**config.mk**
```make
export PLATFORM = asap7
export DESIGN_NAME = dff_delay_line_flat
export DESIGN_NICKNAME = d
export VERILOG_FILES = /design/src/rtl/dff_delay_line_if.sv /design/src/rtl/dff_delay_line.sv /design/src/flat_wrapper.sv
export SDC_FILE = /design/constraint.sdc
export NUM_CORES = 1
export LEC_CHECK = 0
export ABC_AREA = 1
export BUFFER_PORTS_ARGS = -buffer_cell BUFx4_ASAP7_75t_R
export CORE_MARGIN = 1.2
export CORE_UTILIZATION = 50
export CORNER = BC
export CTS_CLUSTER_SIZE = 10
export DETAILED_ROUTE_END_ITERATION = 7
export GPL_ROUTABILITY_DRIVEN = 0
export PLACE_DENSITY = 0.8
export SYNTH_ARGS = -nofsm -noshare
export SYNTH_HDL_FRONTEND = slang
export SYNTH_SLANG_ARGS = --single-unit
```
**constraint.sdc**
```tcl
# times in ps, capacitances in fF
create_clock -name clk -period 420 [get_ports clk]
set_input_delay 84 -clock clk [delete_from_list [all_inputs] [get_ports clk]]
set_output_delay 84 -clock clk [all_outputs]
set_load 1 [all_outputs]
```
**src/rtl/dff_delay_line_if.sv**
```systemverilog
// Bundle for the delay line: control/data toward the pipeline on the master
// side, stage outputs back from the pipeline on the slave side.
interface dff_delay_line_if #(
  parameter int WIDTH = 8,
  parameter int DEPTH = 4,
  parameter int TAPW  = (DEPTH > 1) ? $clog2(DEPTH) : 1,
  parameter int CNTW  = $clog2(DEPTH + 1)
);
  logic             en;
  logic             clr;
  logic [WIDTH-1:0] d;
  logic             d_valid;
  logic [TAPW-1:0]  tap_sel;
  logic [WIDTH-1:0] q;
  logic [WIDTH-1:0] qn;
  logic             q_valid;
  logic [WIDTH-1:0] tap_q;
  logic             tap_valid;
  logic [CNTW-1:0]  fill;

  modport master (
    output en, clr, d, d_valid, tap_sel,
    input  q, qn, q_valid, tap_q, tap_valid, fill
  );

  modport slave (
    input  en, clr, d, d_valid, tap_sel,
    output q, qn, q_valid, tap_q, tap_valid, fill
  );
endinterface

```
**src/rtl/dff_delay_line.sv**
```systemverilog
// WIDTH x DEPTH clock-enabled delay line with a valid bit per stage,
// synchronous clear, a combinational tap and an occupancy count.

// One pipeline stage: data register plus its valid bit.
module dff_delay_line_stage #(
  parameter int WIDTH = 8
) (
  input  logic             clk,
  input  logic             rst_n,
  input  logic             i_en,
  input  logic             i_clr,
  input  logic [WIDTH-1:0] i_d,
  input  logic             i_v,
  output logic [WIDTH-1:0] o_q,
  output logic             o_v
);
  logic [WIDTH-1:0] r_q;
  logic             r_v;

  // Clear beats enable; data moves whether or not it is valid.
  always_ff @(posedge clk or negedge rst_n) begin
    if (!rst_n) begin
      r_q <= '0;
      r_v <= 1'b0;
    end else if (i_clr) begin
      r_q <= '0;
      r_v <= 1'b0;
    end else if (i_en) begin
      r_q <= i_d;
      r_v <= i_v;
    end
  end

  assign o_q = r_q;
  assign o_v = r_v;
endmodule

module dff_delay_line #(
  parameter int WIDTH = 8,
  parameter int DEPTH = 4
) (
  input  logic              clk,
  input  logic              rst_n,
  dff_delay_line_if.slave   bus
);
  localparam int TAPW = (DEPTH > 1) ? $clog2(DEPTH) : 1;
  localparam int CNTW = $clog2(DEPTH + 1);

  logic [DEPTH-1:0][WIDTH-1:0] w_s;
  logic [DEPTH-1:0]            w_v;
  logic [WIDTH-1:0]            w_tap_q;
  logic                        w_tap_v;
  logic [CNTW-1:0]             w_fill;

  // Stage 0 takes the input port, every later stage takes its predecessor.
  for (genvar i = 0; i < DEPTH; i++) begin : g_stage
    logic [WIDTH-1:0] w_din;
    logic             w_vin;
    if (i == 0) begin : g_head
      assign w_din = bus.d;
      assign w_vin = bus.d_valid;
    end else begin : g_body
      assign w_din = w_s[i-1];
      assign w_vin = w_v[i-1];
    end
    dff_delay_line_stage #(.WIDTH(WIDTH)) u_stage (
      .clk   (clk),
      .rst_n (rst_n),
      .i_en  (bus.en),
      .i_clr (bus.clr),
      .i_d   (w_din),
      .i_v   (w_vin),
      .o_q   (w_s[i]),
      .o_v   (w_v[i])
    );
  end

  // Tap mux; out-of-range selects fall back to the last stage.
  always_comb begin
    w_tap_q = w_s[DEPTH-1];
    w_tap_v = w_v[DEPTH-1];
    for (int i = 0; i < DEPTH; i++) begin
      if (bus.tap_sel == TAPW'(i)) begin
        w_tap_q = w_s[i];
        w_tap_v = w_v[i];
      end
    end
  end

  // Occupancy: popcount of the registered valid bits, so at most DEPTH.
  always_comb begin
    w_fill = '0;
    for (int i = 0; i < DEPTH; i++) w_fill = w_fill + CNTW'(w_v[i]);
  end

  assign bus.q         = w_s[DEPTH-1];
  assign bus.qn        = ~w_s[DEPTH-1];
  assign bus.q_valid   = w_v[DEPTH-1];
  assign bus.tap_q     = w_tap_q;
  assign bus.tap_valid = w_tap_v;
  assign bus.fill      = w_fill;
endmodule
```
**src/flat_wrapper.sv**
```systemverilog
// flat-port wrapper written by rule: the top's interface ports become plain ports
module dff_delay_line_flat 
#(
  parameter int WIDTH = 8,
  parameter int DEPTH = 4
)
  (clk, rst_n, bus_en, bus_clr, bus_d, bus_d_valid, bus_tap_sel, bus_q, bus_qn, bus_q_valid, bus_tap_q, bus_tap_valid, bus_fill);
  dff_delay_line_if #(.WIDTH(WIDTH), .DEPTH(DEPTH)) bus_i ();
  input  logic clk;
  input  logic rst_n;
  input wire logic [$bits(bus_i.en)-1:0] bus_en;
  input wire logic [$bits(bus_i.clr)-1:0] bus_clr;
  input wire logic [$bits(bus_i.d)-1:0] bus_d;
  input wire logic [$bits(bus_i.d_valid)-1:0] bus_d_valid;
  input wire logic [$bits(bus_i.tap_sel)-1:0] bus_tap_sel;
  output wire logic [$bits(bus_i.q)-1:0] bus_q;
  output wire logic [$bits(bus_i.qn)-1:0] bus_qn;
  output wire logic [$bits(bus_i.q_valid)-1:0] bus_q_valid;
  output wire logic [$bits(bus_i.tap_q)-1:0] bus_tap_q;
  output wire logic [$bits(bus_i.tap_valid)-1:0] bus_tap_valid;
  output wire logic [$bits(bus_i.fill)-1:0] bus_fill;
  assign bus_i.en = bus_en;
  assign bus_i.clr = bus_clr;
  assign bus_i.d = bus_d;
  assign bus_i.d_valid = bus_d_valid;
  assign bus_i.tap_sel = bus_tap_sel;
  assign bus_q = bus_i.q;
  assign bus_qn = bus_i.qn;
  assign bus_q_valid = bus_i.q_valid;
  assign bus_tap_q = bus_i.tap_q;
  assign bus_tap_valid = bus_i.tap_valid;
  assign bus_fill = bus_i.fill;
  dff_delay_line #(.WIDTH(WIDTH), .DEPTH(DEPTH)) u_core (.clk(clk), .rst_n(rst_n), .bus(bus_i));
endmodule
```
==> impl_metrics.py <==
metrics = {
    "run_status": {
        "status": "finished, final reports clean",
    },
    "cts": {
        "cts_tree": "built",
        "cts_setup_buffers": 0,
        "cts_resized": 0,
        "htree_levels": 2,
        "cts_hold_buf": 0,
        "insertion_delay_ps": 39,
        "cts_made_buffers": 5,
        "cts-root-buf": "BUFx2",
        "clockBufferDepth": 2,
        "clock-sinks": 36,
        "worst_setup_hold_path_clk_slew_ps": 24,
    },
    "power_and_ir_drop": {
        "p_sw_frac": 0.3128,
        "seqPwrFrac": 0.362,
        "peakVddDrop_v": 0.001418,
        "clkPwrFrac": 0.447,
        "power_mw": 0.2270,
        "leakage_nw": 16.32,
        "pwr-share-comb": 0.191,
        "power_switching_mw": 0.07101,
        "intPower_mw": 0.1560,
        "power.density_nw_per_um2": 6345,
    },
    "drt": {
        "wire_per_inst_um": 1.640,
        "num_vias": 1935,
        "via_per_inst": 6.162,
        "wirelength_um": 515,
        "antenna_left": 0,
        "routed-wl-m4_um": 47,
        "dr_wl_m3_um": 250,
        "drt_iter0_drc": 53,
        "drc": 0,
        "first_pass_iters": 3,
        "routedLengthm2_um": 192,
    },
    "floorplanning": {
        "initial_core_util": 0.5244,
        "core_um2": 54.72,
        "fp.dieH_um": 9.975,
        "dieArea_um2": 99.50,
        "die_w_um": 9.975,
        "ios": 44,
        "rows": 27,
    },
    "sta": {
        "layout_setup_ws_ps": 120.5,
        "slew-limit-headroom": 0.7661,
        "hold_viol": 0,
        "rsz0062_at_grt": "no",
        "finalCriticalPeriod_ps": 299.5,
        "finalSetupViolCount": 0,
        "skew_ps": 3.139,
        "finalCritPeriodShare": 0.7132,
        "slew_viol_final": 0,
        "tightestPinTransition_ps": 74.86,
        "tns_ps": 0,
        "fmax_mhz": 3339,
    },
    "synthesis": {
        "syn_area_per_cell_um2": 0.1559,
        "yosys-top-cells-area": "DFFASRHQNx1, AO22x1, AOI21x1, INVx1, AO22x2",
        "seq_area_frac_synth": 0.4756,
        "synthDistinctLibCells": 21,
        "yosysWarnings": 1,
        "synth-async-reset-ratio": 1.000,
        "synth_top_area_share": 0.4756,
        "synthTopCellsByCount": "DFFASRHQNx1, INVx1, AO22x1",
        "syn_inst": 184,
        "synth_flop_cell": "DFFASRHQNx1",
        "syn_area_um2": 28.69,
        "ys_ff_latch": 36,
        "yosys.area.top_type": "DFFASRHQNx1",
    },
    "critical_path": {
        "cp_data_arrival_time_ps": 216,
        "worstSetupPathType": "reg -> out",
        "setup.worst_path.start_class": "register",
        "end_kind": "primary output",
        "cp_max_fo": 4,
        "cp.required_ps": 336,
    },
    "placed_design": {
        "place_ws_ps": 134.5,
        "numPortBuffers": 43,
        "hpwl_um": 376.1,
    },
    "global_route": {
        "grt_pass1_wl_um": 857,
        "gr-usage-all-layers": 0.06808,
        "grt_pass1_vias": 1803,
        "grt-ovfl-total": 0,
        "grt_max_degree": 37,
    },
    "layout": {
        "n_antenna_cell": 0,
        "area_growth_pct": 24.70,
        "drive_above_1_share": 0.2538,
        "layout.nets": 275,
    },
    "worst_hold_path": {
        "holdCritPathClass": "reg -> reg",
    },
    "flow_run": {
        "cap_viol_max_count": 0,
    },
}
worst max-delay path, cell delays in order (launching register included):
cell and delay [ps]:
DFFASRHQNx1 60, FAx1 64, AND3x1 26, NOR2x1 8, BUFx4 19
path summary, 6_finish.rpt:
kind	startpoint	to	slack (ps)	depth (start not counted)
setup / recovery	u_core.g_stage[0].u_stage.o_v	bus_fill[1]	120	4
hold / removal	u_core.g_stage[2].u_stage.o_q[2]	u_core.g_stage[3].u_stage.o_q[2]	47	2
setup reg to reg	u_core.g_stage[1].u_stage.o_v	u_core.g_stage[2].u_stage.o_v	314	2
hold reg to reg	u_core.g_stage[2].u_stage.o_q[2]	u_core.g_stage[3].u_stage.o_q[2]	47	2
max in group asynchronous	rst_n	u_core.g_stage[3].u_stage.o_q[7]	348	1
min in group asynchronous	rst_n	u_core.g_stage[1].u_stage.o_q[4]	53	1
state kept, by name, summed over array words and instances, names as in the netlist:
register	count
u_core.g_stage.u_stage.o_q	32
u_core.g_stage.u_stage.o_v	4
per-stage QoR:
stage | hold slack, ps | instances | utilization | area (µm²)
after floorplan | 47.49 | 219 | - | 30.22
after global placement | 49.02 | 306 | 0.6355 | 34.77
after detailed placement | 49.63 | 306 | 0.6355 | 34.77
after CTS | 47.68 | 314 | 0.6539 | 35.78
after global routing | 50.46 | 314 | 0.6539 | 35.78
final | 47.21 | 314 | 0.6539 | 35.78
power by group through the flow:
stage	Combinational, mW	Sequential [mW]	Clock (mW)
6_report	0.0433	0.0822	0.102
5_1_grt	0.0459	0.0825	0.106
4_1_cts	0.0433	0.0822	0.102
3_5_place_dp	0.0432	0.0847	0
3_3_place_gp	0.0431	0.0847	0
2_1_floorplan	0.0320	0.0844	0
kinds of logic (layout without fill, tap and decap cells):
| group | after synthesis | in the layout | share of synthesized area |
|---|---|---|---|
| XOR/XNOR | 1 | 1 | 0.005589 |
| buffers and inverters | 49 | 90 | 0.1159 |
| other | 1 | 36 | 0.001524 |
| adder cells (fa/ha/maj) | 1 | 1 | 0.007114 |
| AO/OA/AOI/OAI | 58 | 58 | 0.2571 |
| AND/OR/NAND/NOR | 38 | 38 | 0.1372 |
| flip-flops | 36 | 36 | 0.4756 |
placed cells by master (no fill, tap or decap):
| master | instances |
|---|---|
| AND3x1 | 10 |
| AO21x1 | 1 |
| AO22x1 | 28 |
| AO22x2 | 8 |
| AOI21x1 | 21 |
| BUFx12 | 2 |
| BUFx2 | 5 |
| BUFx4 | 43 |
| BUFx8 | 1 |
| DFFASRHQNx1 | 36 |
| FAx1 | 1 |
| INVx1 | 36 |
| INVx11 | 1 |
| INVx2 | 1 |
| INVx4 | 1 |
| NAND2x1 | 6 |
| NOR2x1 | 13 |
| NOR2x2 | 3 |
| NOR3x1 | 6 |
| TIEHIx1 | 36 |
| XNOR2x2 | 1 |
area by class of cell:
type	instances	area, µm²
multi-input combinational	98	11.68
tie	36	1.575
tap	54	1.575
timing repair buffer	43	4.389
fill	293	18.94
inverter	39	1.910
sequential	36	13.65
clock buffer	8	1.006
per-layer routing:
layer	GRT usage	part of all wire	up-vias
M1	-	-	723
M2	0.1564	0.37	1050
M3	0.1267	0.49	133
M4	0.02165	0.091	29
M5	0.03012	0.047	0
M6	0	0	0
M7	0	0	-
(Power assumes the default switching activity.)
